[src/rtl/axis_width_up.sv]
// AXI4-Stream width up-converter: packs RATIO beats of IN_W bits into one word with per-lane tkeep.
// One-cycle latency from the completing beat; s_axis_tready drops only while an output word is held.
module axis_width_up #(
  parameter int IN_W      = 8,
  parameter int RATIO     = 4,
  parameter bit MSB_FIRST = 1'b1
) (
  input  logic                  clk,
  input  logic                  reset_n,
  input  logic [IN_W-1:0]       s_axis_tdata,
  input  logic                  s_axis_tvalid,
  input  logic                  s_axis_tlast,
  output logic                  s_axis_tready,
  output logic [IN_W*RATIO-1:0] m_axis_tdata,
  output logic [RATIO-1:0]      m_axis_tkeep,
  output logic                  m_axis_tvalid,
  output logic                  m_axis_tlast,
  input  logic                  m_axis_tready
);

  localparam int OUT_W = IN_W * RATIO;
  localparam int CW    = (RATIO > 1) ? $clog2(RATIO) : 1;
  localparam int AW    = (RATIO > 1) ? RATIO - 1 : 1;
  localparam logic [CW-1:0] CNT_MAX = CW'(RATIO - 1);

  logic [CW-1:0]              cnt;
  logic [AW-1:0][IN_W-1:0]    acc;
  logic [RATIO-1:0][IN_W-1:0] beat;
  logic [OUT_W-1:0]           word_dat;
  logic [RATIO-1:0]           word_keep;
  logic                       accept;
  logic                       complete;

  assign s_axis_tready = ~m_axis_tvalid | m_axis_tready;
  assign accept        = s_axis_tvalid & s_axis_tready;
  assign complete      = (cnt == CNT_MAX) | s_axis_tlast;

  // beat[j] is the j-th beat of the word in arrival order; lanes past cnt stay zero
  for (genvar j = 0; j < RATIO; j++) begin : g_lane
    localparam int LANE = MSB_FIRST ? RATIO - 1 - j : j;
    if (j < RATIO - 1) begin : g_acc
      assign beat[j] = (CW'(j) < cnt)  ? acc[j] :
                       (CW'(j) == cnt) ? s_axis_tdata : '0;
    end else begin : g_cur
      assign beat[j] = (CW'(j) == cnt) ? s_axis_tdata : '0;
    end
    assign word_dat[LANE*IN_W +: IN_W] = beat[j];
    assign word_keep[LANE]             = (CW'(j) <= cnt);
  end

  always_ff @(posedge clk or negedge reset_n) begin
    if (!reset_n) begin
      cnt           <= '0;
      acc           <= '0;
      m_axis_tdata  <= '0;
      m_axis_tkeep  <= '0;
      m_axis_tvalid <= 1'b0;
      m_axis_tlast  <= 1'b0;
    end else begin
      if (m_axis_tvalid && m_axis_tready) begin
        m_axis_tvalid <= 1'b0;
      end
      if (accept) begin
        if (complete) begin
          cnt           <= '0;
          acc           <= '0;
          m_axis_tdata  <= word_dat;
          m_axis_tkeep  <= word_keep;
          m_axis_tlast  <= s_axis_tlast;
          m_axis_tvalid <= 1'b1;
        end else begin
          acc[cnt] <= s_axis_tdata;
          cnt      <= cnt + 1'b1;
        end
      end
    end
  end

endmodule

[config.mk]
export PLATFORM = asap7
export DESIGN_NAME = axis_width_up
export DESIGN_NICKNAME = d
export VERILOG_FILES = /design/src/rtl/axis_width_up.sv
export SDC_FILE = /design/constraint.sdc
export NUM_CORES = 1
export LEC_CHECK = 0
export BUFFER_PORTS_ARGS = -buffer_cell BUFx3_ASAP7_75t_R
export CORE_MARGIN = 2.5
export CORE_UTILIZATION = 35
export CORNER = TC
export CTS_BUF_LIST = BUFx8_ASAP7_75t_R BUFx16f_ASAP7_75t_R
export CTS_CLUSTER_SIZE = 12
export DETAILED_ROUTE_END_ITERATION = 12
export PLACE_DENSITY = 0.56
export SLEW_MARGIN = 20
export SYNTH_ARGS = -nofsm -noshare
export SYNTH_HDL_FRONTEND = slang
export SYNTH_SLANG_ARGS = --single-unit
export TNS_END_PERCENT = 10
[constraint.sdc]
# times in ps, capacitances in fF
create_clock -name clk -period 280 [get_ports clk]
set_clock_uncertainty 10 [all_clocks]
set_input_delay 14 -clock clk [delete_from_list [all_inputs] [get_ports clk]]
set_output_delay 14 -clock clk [all_outputs]
set_load 5 [all_outputs]
# Word-level counts from Yosys, hierarchy flattened
# Index checks and enable logic that the tools add are counted.
[totals] register_bits=64 inputBits=13 out_inout_bits=39 elab_cells=44
[op_classes] addsub=1 magnitude_cmp=8 n_eq_ne=4 n_mux=15 bitwise=4 n_reduce_logical=4
[op_table] operator="$mux W8" n=8
[op_table] operator="$bwmux W24" n=1
[op_table] operator="$mux W24" n=1
[op_table] operator="$demux W8 S2" n=1
[op_table] operator="$eq A2 B2 Y1 const A" n=2
[op_table] operator="$le A2 B2 Y1 const A" n=2
[op_table] operator="$lt A1 B2 Y1 const A" n=2
[op_table] operator="$lt A2 B3 Y1 const B" n=1
[op_table] operator="$mux W1" n=3
[op_table] operator="$add A2 B1 Y2 const B" n=1
[op_table] operator="$eq A1 B2 Y1 const A" n=1
[op_table] operator="$eq A2 B2 Y1 const B" n=1
[op_table] operator="$ge A2 B1 Y1 const B" n=1
[op_table] operator="$le A1 B2 Y1 const A" n=1
[op_table] operator="$logic_and A1 B1 Y1" n=2
[op_table] operator="$logic_not A2 Y1" n=1
[op_table] operator="$lt A2 B2 Y1 const A" n=1
[op_table] operator="$mux W2" n=1
[op_table] operator="$or A1 B1 Y1" n=2
[op_table] operator="$reduce_and A2 Y1" n=1
[op_table] operator="$and A1 B1 Y1" n=1
[op_table] operator="$not A1 Y1" n=1

# Longest topological paths before layout
# Gate-level depths: netlist of run 1.
[depth] ltp_word=6 depth_mapped=6 mapped_depth_nobuf=4

# Least setup slack after synthesis of run 1
# Ideal clock, no wire load.
[synth_timing] path_type="register to register" startpoint="reg cnt[1]" endpoint="reg acc[16] in the netlist's numbering" setup_ps=18.8 arrival_time_ps=221.4 required_time_ps=251.2 slack_ps=29.8 stages_incl_launch_ff=6 path_buffers=1 period_less_slack_ps=250.2 cell_sequence="DFFASRHQNx1 INVx1 BUFx3 AND3x1 AO21x1 OA21x2"
[synth_between] elab_chain_len=6 elab_cells_between_ends=9 classes_between="2 x order compare; 1 x eq/ne; 4 x mux; 1 x bitwise; 1 x reduce/logical"
[synth_lines] element="from (decl)" line_no="26" source="logic [CW-1:0] cnt;"
[synth_lines] element="from (signal assigned)" line_no="73" source="cnt <= cnt + 1'b1;"
[synth_lines] element="$lt A2 B3 Y1 (not written as such) or $ge A2 B1 Y1 (tied branches)" line_no="72" source="acc[cnt] <= s_axis_tdata;"
[synth_lines] element="$logic_and A1 B1 Y1 (not written as such)" line_no="72"
[synth_lines] element="$mux W8 (not written as such)" line_no="72"
[synth_lines] element="$demux W8 S2" line_no="72"
[synth_lines] element="$bwmux W24" line_no="72"
[synth_lines] element="$mux W24 (*)" line_no="64" source="if (complete) begin"
[synth_lines] element="to (signal, indexed assignment)" line_no="72"
[synth_lines] element="to (decl)" line_no="27" source="logic [AW-1:0][IN_W-1:0] acc;"
# Every way passes the cells marked *; elsewhere a longest branch is shown, timed or not.
# A chain may end at the register's enable or synchronous reset.

# Final worst setup path of run 1
[layout_timing] startpoint="reg cnt[0]" endpoint="reg m_axis_tdata[26]"
[layout_between] elab_chain_len=3 elab_cells_between_ends=7 classes_between="1 x order compare; 1 x eq/ne; 2 x mux; 1 x bitwise; 2 x reduce/logical"
[layout_lines] element="$eq A2 B2 Y1 or $logic_not A2 Y1 (tied branches)" line_no="36, 43"
[layout_lines] element="$or A1 B1 Y1 or $mux W8 (tied branches)" line_no="36, 43"
[layout_lines] element="$reduce_and A2 Y1 (no source line) or $mux W8 (tied branches)"
[layout_lines] element="to (signal assigned)" line_no="67" source="m_axis_tdata <= word_dat;"
[layout_lines] element="to (decl)" line_no="14" source="output logic [IN_W*RATIO-1:0] m_axis_tdata,"
# Several ways; a longest one is shown, not always the timed one.

==> results of run 1 <==
critical path, cell delays in order (launching register included):
cell and delay [ps]:
DFFASRHQNx1 79, NOR2x2 36, OA21x2 50, OA211x2 55
AOI21x1 13
cell families after synthesis:
kind of cell / after synthesis
flip-flops: 64
other: 1
AND/OR/NAND/NOR: 57
AO/OA/AOI/OAI: 101
buffers and inverters: 87
state kept, by name, indices dropped and copies added, names as in the netlist:
signal	count
m_axis_tvalid	1
cnt	2
m_axis_tkeep	4
acc	24
m_axis_tlast	1
m_axis_tdata	32
repair_timing:
item                       in CTS  in global routing
hold buffers                   15                  3
setup endpoints to repair       0                  5
hold endpoints to repair       92                  3
power groups by stage:
stage,Sequential (uW),Combinational [uW],Clock [uW]
finish,359,422,236
floorplan,360,308,0
detailed placement,364,423,0
CTS,359,427,238
global route,363,446,250
global placement,363,420,0
synth_stat cells (2+ instances only):
| master | number | share of area (%) |
|---|---|---|
| AND2x2 | 15 | 2.9 |
| AND3x1 | 15 | 2.9 |
| AND4x1 | 2 | 0.45 |
| AND5x1 | 8 | 2.1 |
| AO21x1 | 37 | 7.2 |
| AO221x1 | 8 | 2.6 |
| AO32x1 | 15 | 3.9 |
| AOI21x1 | 7 | 1.8 |
| BUFx2 | 12 | 1.9 |
| BUFx3 | 6 | 1.2 |
| BUFx6f | 3 | 0.97 |
| DFFASRHQNx1 | 64 | 54 |
| INVx1 | 66 | 6.4 |
| NAND2x1 | 10 | 1.9 |
| OA211x2 | 10 | 2.6 |
| OA21x2 | 20 | 4.5 |
| OAI21x1 | 3 | 0.78 |
| OR3x1 | 4 | 0.78 |
final cells by class:
class                   count  area (um^2)  area share [%]
tie cells                  64         2.80            4.88
clock buffers              11         1.92            3.35
clock inverters             5        0.277           0.483
multi-input cells         158         16.0            28.0
repair buffers             80         6.79            11.8
flip-flops and latches     64         24.3            42.3
inverters                  66         2.89            5.03
well taps                  82         2.39            4.17
routing by layer:
layer / vias up / global-route usage [%]
M1: 1252 / -
M2: 1937 / 10.9
M3: 186 / 9.61
M4: 38 / 2.47
M5: 0 / 1.63
M6: 0 / 0
M7: - / 0
cells in the final DEF (no fill, tap or decap), drive strengths merged, types with 2 or more instances in the layout:
master     count
OA21          20
AND3          15
AO21          37
OR3            4
OA211         10
AND5           8
AOI21          7
INV           71
AND2          16
AO221          8
TIEHI         64
OAI21          3
BUF           91
DFFASRHQN     64
AO32          15
AND4           2
NAND2         10
worst max-delay path by stage:
stage	endpoint	slack (ps)	cells after the start
global placement	m_axis_tdata[26]	14	4
floorplan	acc[16]	30	5
finish	m_axis_tdata[26]	12	4
global route	m_axis_tdata[29]	0.7	4
CTS	m_axis_tdata[26]	10	4
detailed placement	m_axis_tdata[25]	7	4
metrics by stage:
stage | setup WS (ps) | hold WS [ps]
2_1_floorplan | 29.8 | -17.2
3_3_place_gp | 14.3 | 36.4
3_5_place_dp | 6.96 | 36.4
4_1_cts | 10.3 | 0.0683
5_1_grt | 0.685 | 0.472
6_report | 11.7 | -4.89
==> impl_metrics.yaml, run 1 <==
detailed_routing:
  post_drt_wl_per_cell_um: 2.05
  wl_m3_um: 511
  drtPass1Iterations: 4
  wl_m2_um: 412
  vias_per_cell: 6.44
  drc: 0
  vias: 3413
  m4_length_um: 121
  wl_um: 1090
  drtIter0Drc: 95
  routed.top_layer: "M5"
  final_antenna_net_count: 0
timing:
  slew_headroom_pct: 35.3
  worstMarginPinSlew_ps: 207
  max_freq_mhz: 3730
  drv_slew: 0
  hold_violations: 2
  fin_setup_tns_ps: 0
  finalCritPeriodShare_pct: 95.8
  rsz0062_at_grt: "no"
  whs_ps: -4.89
  finalSetupViolations: 0
  final.min_clock_period_ps: 268
setup_path:
  worst_r2r_endpoint: "m_axis_tdata[26]"
  r2r_slack_ps: 12
  cp_max_fo: 19
  critPathLaunchType: "register"
  cp.required_ps: 303
  r2r_start: "cnt[0]"
  crit_type: "reg2reg"
  cp-end-kind: "register"
  crit_start: "cnt[0]"
  rr_worst_depth: 4
  crit_arrival_ps: 291
floorplanning:
  core_area_um2: 125
  num_rows: 41
  initial_core_util_pct: 36.1
  ios: 52
  fp.dieW_um: 16.3
  die_h_um: 16.3
  dieArea_um2: 267
yosys:
  synthArstFlopShare_pct: 100
  syn_avg_cell_area_um2: 0.145
  netlist_instances: 310
  synth-seq-cells: 64
  synth_compound_area_share_pct: 23.7
  ys_warn_count: 1
  seq_area_frac_synth_pct: 53.8
  synthSimpleGateAreaFrac_pct: 11.9
  synth_cell_types: 23
  synth_comb_area_leader: "compound AO/OA/AOI/OAI gates"
  synthXorXnorAreaFrac_pct: 0
  synthAdderAreaFrac_pct: 0
  netlist_area_um2: 45.1
  ys.flop_type: "DFFASRHQNx1"
final_layout:
  final_cells: 530
  fin_util_pct: 45.9
  final_nets: 456
  nFillCells: 711
  drive_gt1_share_pct: 31.7
  fin_area_um2: 57.4
  n_antenna_cell: 0
  syn_to_final_growth_pct: 27.3
grt:
  grt_max_degree: 65
  grt_pass1_vias: 3162
  grtUsageTotal_pct: 5.02
  grt_pass1_wl_um: 1690
  grt_overflow: 0
power_and_ir_drop:
  p_leak_uw: 0.0385
  internal-power_uw: 637
  p_clk_share_pct: 23.2
  p_sw_share_pct: 37.4
  combPwrFrac_pct: 41.5
  p_per_area_mw_per_mm2: 17700
  seqPwrFrac_pct: 35.3
  irDropWorstVdd_uv: 7600
  finalPower_uw: 1020
  netSwitchingPower_uw: 380
clock_network:
  root_buffer: "BUFx8"
  cts_buffer_depth: 2
  cts_buffers: 9
  clk_pin_slew_ps: 14
  cts_setup_buffers: 0
  cts_tree: "built"
  htreeDepth: 3
  clkSinkCount: 64
  worstSkewPairLatency_ps: 52
  cts_resized: 0
run_status:
  violations: "hold timing"
  run_status: "complete, but fails checks"
placed_design:
  routabilityCongestion: 0.529
  place_area_um2: 53.9
  io_buffer_count: 51
  dp_hpwl_um: 739
  place_inst: 496
job:
  max_cap_violations: 0
worst_hold_path:
  hold_class: "in2async"
Power figures use the tool's default switching activity.
==> run 2, diff against run 1 <==
--- a/config.mk
+++ b/config.mk
@@ -5,6 +5,7 @@
 export SDC_FILE = /design/constraint.sdc
 export NUM_CORES = 1
 export LEC_CHECK = 0
+export ABC_AREA = 1
 export BUFFER_PORTS_ARGS = -buffer_cell BUFx3_ASAP7_75t_R
 export CORE_MARGIN = 2.5
 export CORE_UTILIZATION = 35
@@ -12,7 +13,6 @@
 export CTS_BUF_LIST = BUFx8_ASAP7_75t_R BUFx16f_ASAP7_75t_R
 export CTS_CLUSTER_SIZE = 12
 export DETAILED_ROUTE_END_ITERATION = 12
-export PLACE_DENSITY = 0.56
 export SLEW_MARGIN = 20
 export SYNTH_ARGS = -nofsm -noshare
 export SYNTH_HDL_FRONTEND = slang
==> constraint.sdc (replaced) <==
# times in ps, capacitances in fF
create_clock -name clk -period 230 [get_ports clk]
set_clock_uncertainty 10 [all_clocks]
set_input_delay 11.5 -clock clk [delete_from_list [all_inputs] [get_ports clk]]
set_output_delay 11.5 -clock clk [all_outputs]
set_load 5 [all_outputs]
==> impl_metrics.yaml, run 2 <==
run_status:
  violations: "setup timing"
  run_status: "complete, but fails checks"
setup_path:
  r2r_start: "m_axis_tvalid"
  slowest_delay_ps: 63
  r2r_slack_ps: -1
  critical_path_buf_inv_count: 2
  rr_worst_depth: 6
  cp_max_fo: 6
  crit_arrival_ps: 255
  critPathLaunchType: "register"
  cpMostUsedCell: "OAI21x1"
  cp.required_ps: 254
  cp-end-kind: "register"
  crit_type: "reg2reg"
  path_delay_family: "flip-flops"
  worst_r2r_endpoint: "m_axis_tdata[31]"
  path_cells: "OAI21x1 > INVx8 > NAND2x2 > BUFx4f > NAND2x1 > OAI21x1"
  slowest_stage: "DFFASRHQNx1"
grt:
  grt_pass1_vias: 3348
  grt_overflow: 0
  grt_max_degree: 36
  grtUsageTotal_pct: 4.92
  grt_pass1_wl_um: 1790
timing:
  whs_ps: 3.25
  slew_headroom_pct: 49.7
  rsz0062_at_grt: "yes"
  finalSetupViolations: 9
  hold_violations: 0
  setup_ws_ps: -1.24
  finalCritPeriodShare_pct: 101
  drv_slew: 0
  final.min_clock_period_ps: 231
  max_freq_mhz: 4320
  fin_setup_tns_ps: -6.05
  worstMarginPinSlew_ps: 161
worst_hold_path:
  worstHoldPathCells: 4
  whs_endpoint: "m_axis_tdata[0]"
  hp-start: "s_axis_tdata[0]"
  hold_class: "in2reg"
power_and_ir_drop:
  p_leak_uw: 0.0500
  p_clk_share_pct: 21.4
  irDropWorstVdd_uv: 5960
  p_sw_share_pct: 41.4
  finalPower_uw: 1280
  p_per_area_mw_per_mm2: 18900
  internal-power_uw: 752
  seqPwrFrac_pct: 30.0
  netSwitchingPower_uw: 531
  combPwrFrac_pct: 48.5
detailed_routing:
  drtPass1Iterations: 3
  final_antenna_net_count: 0
  post_drt_wl_per_cell_um: 1.84
  vias: 3633
  vias_per_cell: 5.88
  m4_length_um: 84
  drtIter0Drc: 48
  wl_m3_um: 542
  wl_um: 1140
  drc: 0
  wl_m2_um: 451
final_layout:
  fin_util_pct: 49.0
  final_nets: 543
  nFillCells: 706
  final_common_cell: "BUFx3"
  syn_to_final_growth_pct: 34.2
  n_antenna_cell: 0
  final_cell_mix: "BUFx3 (80), INVx1 (75), DFFASRHQNx1 (64), TIEHIx1 (64), OAI21x1 (58)"
  largest_registers: "m_axis_tdata x32, acc x24, m_axis_tkeep x4"
  max_flop_register: "m_axis_tdata"
  drive_gt1_share_pct: 27.4
  multiInputGateArea_um2: 21.3
  seqCellArea_um2: 24.3
  largest_reg_flops: 32
clock_network:
  cts_buffer_depth: 2
  root_buffer: "BUFx8"
  clkSinkCount: 64
  cts_tree: "built"
  htreeDepth: 3
  clk_pin_slew_ps: 13
  cts_buffers: 9
  worstSkewPairLatency_ps: 53
floorplanning:
  num_rows: 43
  die_h_um: 17.0
  initial_core_util_pct: 36.5
  fp.dieW_um: 17.0
  core_area_um2: 139
  ios: 52
  dieArea_um2: 290
job:
  max_cap_violations: 0
yosys:
  ys_warn_count: 1
  synth_area_leaders: "DFFASRHQNx1 (48%), OAI21x1 (13%), NAND2x1 (8.3%), INVx1 (6.5%), AOI22x1 (4.6%)"
  netlist_instances: 350
  synth.most_common_cell: "INVx1"
  yosysTopAreaCell: "DFFASRHQNx1"
  netlist_area_um2: 50.6
  seq_area_frac_synth_pct: 48.0
  syn_avg_cell_area_um2: 0.144
  synth_cell_types: 23
  synth-seq-cells: 64
  synthArstFlopShare_pct: 100
  ys_top_cells_by_count: "INVx1 (75), DFFASRHQNx1 (64), OAI21x1 (58), NAND2x1 (48), AOI21x1 (19)"
  synth_top_area_share_pct: 48.0
  ys.flop_type: "DFFASRHQNx1"
placed_design:
  dp_hpwl_um: 852
  routabilityCongestion: 0.540
  io_buffer_count: 51
  post-place-ws_ps: -8.35
==> run 2: cell types whose count changed after synthesis, sizes merged, moves of 10 or more <==
cell | before | now
AOI22 | 0 | 16
NAND2 | 10 | 51
AOI21 | 7 | 19
AND3 | 15 | 0
INV | 66 | 77
OAI21 | 3 | 58
OR3 | 4 | 16
AO21 | 37 | 2
AND2 | 16 | 0
OA21 | 20 | 1
NOR2 | 1 | 15
OA211 | 10 | 0
AO32 | 15 | 0
==> run 2: stage by stage <==
| stage | cells | instance area [um^2] |
|---|---|---|
| after CTS | 606 | 66.5 |
| final | 618 | 67.9 |
| after global routing | 618 | 67.9 |
| after floorplan | 413 | 53.7 |
| after detailed placement | 567 | 62.3 |
| after global placement | 567 | 62.3 |
==> run 2: how the worst max path moves through the flow <==
stage                              from          endpoint  depth (start not counted)
after global placement           cnt[1]           acc[20]                          4
final                     m_axis_tvalid  m_axis_tdata[31]                          6
after CTS                 m_axis_tvalid  m_axis_tdata[13]                          6
after global routing      m_axis_tvalid   m_axis_tdata[9]                          6
after detailed placement         cnt[1]           acc[20]                          4
after floorplan           m_axis_tvalid  m_axis_tdata[10]                          7
==> run 2: layer usage <==
layer	global-route usage (%)	vias to the layer above	part of all wire, %
M5	2.25	0	5.3
M3	9.11	150	48
M4	1.52	43	7.4
M1	-	1404	-
M7	0	-	0
M6	0	0	0
M2	11.3	2036	40
==> run 2: worst register-to-register path, stage delays in order (launching register included) <==
cell         delay [ps]
DFFASRHQNx1          63
OAI21x1              38
INVx8                17
NAND2x2              26
BUFx4f               33
NAND2x1              16
OAI21x1               9
==> run 2: cell type report <==
| class | count | share of cell area (%) |
|---|---|---|
| Multi-Input combinational cell | 193 | 31.5 |
| Sequential cell | 64 | 35.8 |
| Tap cell | 86 | 3.70 |
| Clock inverter | 2 | 0.150 |
| Inverter | 77 | 5.22 |
| Timing Repair Buffer | 121 | 16.8 |
| Clock buffer | 11 | 2.84 |
| Tie cell | 64 | 4.13 |
==> run 2: kinds of logic (layout without fill, tap and decap cells) <==
kind of cell | after synthesis | count (layout) | synth area share (%)
and+or+nand+nor | 87 | 87 | 16.0
xor gates and xnor gates | 2 | 2 | 0.634
buffers and inverters | 92 | 211 | 10.1
other | 1 | 64 | 0.0865
DFF | 64 | 64 | 48.0
AOI/OAI and AO/OA | 104 | 104 | 25.2
==> run 2: power by group through the flow <==
stage	Combinational [uW]	Sequential (uW)	Clock, uW
final	623	385	275
after global routing	657	389	291
after CTS	617	386	279
after detailed placement	595	395	0
after global placement	593	395	0
after floorplan	429	389	0
==> run 2: what timing repair did <==
item	in CTS	in global routing
cloned	0	0
endpoints found under the hold margin	66	0
setup endpoints to repair	33	45
hold buffers	24	0
resized for setup	3	7
pin swaps	0	2
setup buffers	2	12
==> run 3, diff against run 2 <==
==> constraint.sdc (replaced) <==
# times in ps, capacitances in fF
create_clock -name clk -period 220 [get_ports clk]
set_clock_uncertainty 10 [all_clocks]
set_input_delay 11 -clock clk [delete_from_list [all_inputs] [get_ports clk]]
set_output_delay 11 -clock clk [all_outputs]
set_load 5 [all_outputs]
==> impl_metrics.yaml, run 3 (same netlist as run 2, synthesis figures left out) <==
final_layout:
  largest_registers: "m_axis_tdata x32, acc x24, m_axis_tkeep x4"
  largest_reg_flops: 32
  fin_area_um2: 67.5
  final_cells: 610
  syn_to_final_growth_pct: 33.4
  n_antenna_cell: 0
  nFillCells: 736
  final_nets: 535
  final_common_cell: "INVx1"
  final_cell_mix: "INVx1 (76), BUFx3 (72), DFFASRHQNx1 (64), TIEHIx1 (64), OAI21x1 (58)"
  drive_gt1_share_pct: 26.9
  max_flop_register: "m_axis_tdata"
timing:
  final.min_clock_period_ps: 229
  slew_headroom_pct: 61.3
  worstMarginPinSlew_ps: 124
  drv_slew: 0
  finalSetupViolations: 52
  setup_ws_ps: -9.33
  rsz0062_at_grt: "yes"
  max_freq_mhz: 4360
  hold_violations: 0
  finalCritPeriodShare_pct: 104
grt:
  grt_pass1_vias: 3418
  grt_max_degree: 29
  grtUsageTotal_pct: 5.05
  grt_pass1_wl_um: 1840
  grt_overflow: 0
detailed_routing:
  drtIter0Drc: 60
  wl_um: 1150
  drtPass1Iterations: 2
  vias: 3636
  post_drt_wl_per_cell_um: 1.88
  vias_per_cell: 5.96
  final_antenna_net_count: 0
  drc: 0
floorplanning:
  initial_core_util_pct: 36.5
  core_area_um2: 139
  fp.dieW_um: 17.0
  dieArea_um2: 290
  die_h_um: 17.0
  ios: 52
  num_rows: 43
placed_design:
  io_buffer_count: 51
  place_inst: 570
  place_area_um2: 62.7
  dp_hpwl_um: 871
  routabilityCongestion: 0.552
worst_hold_path:
  hold_class: "in2reg"
clock_network:
  htreeDepth: 3
  worstSkewPairLatency_ps: 53
  cts_buffers: 9
  cts_buffer_depth: 2
  cts_tree: "built"
  root_buffer: "BUFx8"
  clk_pin_slew_ps: 14
  clkSinkCount: 64
power_and_ir_drop:
  p_per_area_mw_per_mm2: 19800
  p_leak_uw: 0.0494
  internal-power_uw: 783
  p_clk_share_pct: 21.5
  netSwitchingPower_uw: 556
  combPwrFrac_pct: 48.3
  seqPwrFrac_pct: 30.2
  p_sw_share_pct: 41.5
  irDropWorstVdd_uv: 6800
run_status:
  violations: "setup timing"
  run_status: "complete, but fails checks"
setup_path:
  crit_arrival_ps: 253
  critPathLaunchType: "register"
  cp_max_fo: 10
  cp-end-kind: "register"
  crit_type: "reg2reg"
  cp.required_ps: 243
job:
  max_cap_violations: 0
run 3: per-layer routing:
| layer | global-route usage, % | wire, um | share of wire, % |
|---|---|---|---|
| M7 | 0 | 0 | 0 |
| M6 | 0 | 0 | 0 |
| M3 | 9.60 | 542 | 47 |
| M5 | 2.34 | 67 | 5.8 |
| M4 | 1.55 | 92 | 8.0 |
| M2 | 11.3 | 445 | 39 |
run 3: worst max-delay path, stage by stage, from the launching register on:
cell and delay (ps):
DFFASRHQNx1 63, OAI21x1 36, INVx8 14, NAND2x2 26, BUFx6f 32, NAND2x1 14
OAI21x1 9
run 3: final timing paths:
kind	startpoint	endpoint	slack [ps]	cells past startpoint
min reg2reg	m_axis_tdata[0]	m_axis_tdata[0]	47	1
min	s_axis_tdata[0]	m_axis_tdata[0]	3	4
max in group asynchronous	reset_n	m_axis_tdata[24]	130	5
min in group asynchronous	reset_n	cnt[0]	15	5
max reg2reg	m_axis_tvalid	m_axis_tdata[31]	-9	6
max	m_axis_tvalid	m_axis_tdata[31]	-9	6
run 3: final cells by class:
cell class                      count  area, um^2  share of cell area, %
Clock inverter                      2       0.102                  0.151
Tap cell                           86        2.51                   3.72
Inverter                           77        3.53                   5.23
Clock buffer                       11        1.92                   2.85
Sequential cell                    64        24.3                   36.0
Tie cell                           64        2.80                   4.15
Multi-Input combinational cell    193        21.6                   32.0
Timing Repair Buffer              113        10.8                   16.0
run 3: power groups by stage:
stage	registers [uW]	logic [uW]	clock network [uW]
6_report	405	647	288
5_1_grt	409	682	304
4_1_cts	405	654	292
3_5_place_dp	413	629	0
3_3_place_gp	412	627	0
2_1_floorplan	407	448	0
run 3: what timing repair did:
action | in CTS | in global routing
setup endpoints to repair | 58 | 54
pin swaps | 4 | 7
hold buffers | 23 | 0
gates cloned | 0 | 0
setup buffers | 4 | 0
endpoints found under the hold margin | 58 | 0
gates resized for setup | 5 | 3
run 3: through the flow:
stage	hold slack (ps)	power [uW]	TNS, ps	setup WS (ps)	util [%]
5_1_grt	4.65	1400	-641	-15.9	48.7
6_report	3.06	1340	-341	-9.33	48.7
3_3_place_gp	16.4	1040	-474	-14.0	45.3
3_5_place_dp	17.2	1040	-590	-15.8	45.3
4_1_cts	3.47	1350	-412	-11.5	48.6
2_1_floorplan	-20.2	855	-720	-17.6	-
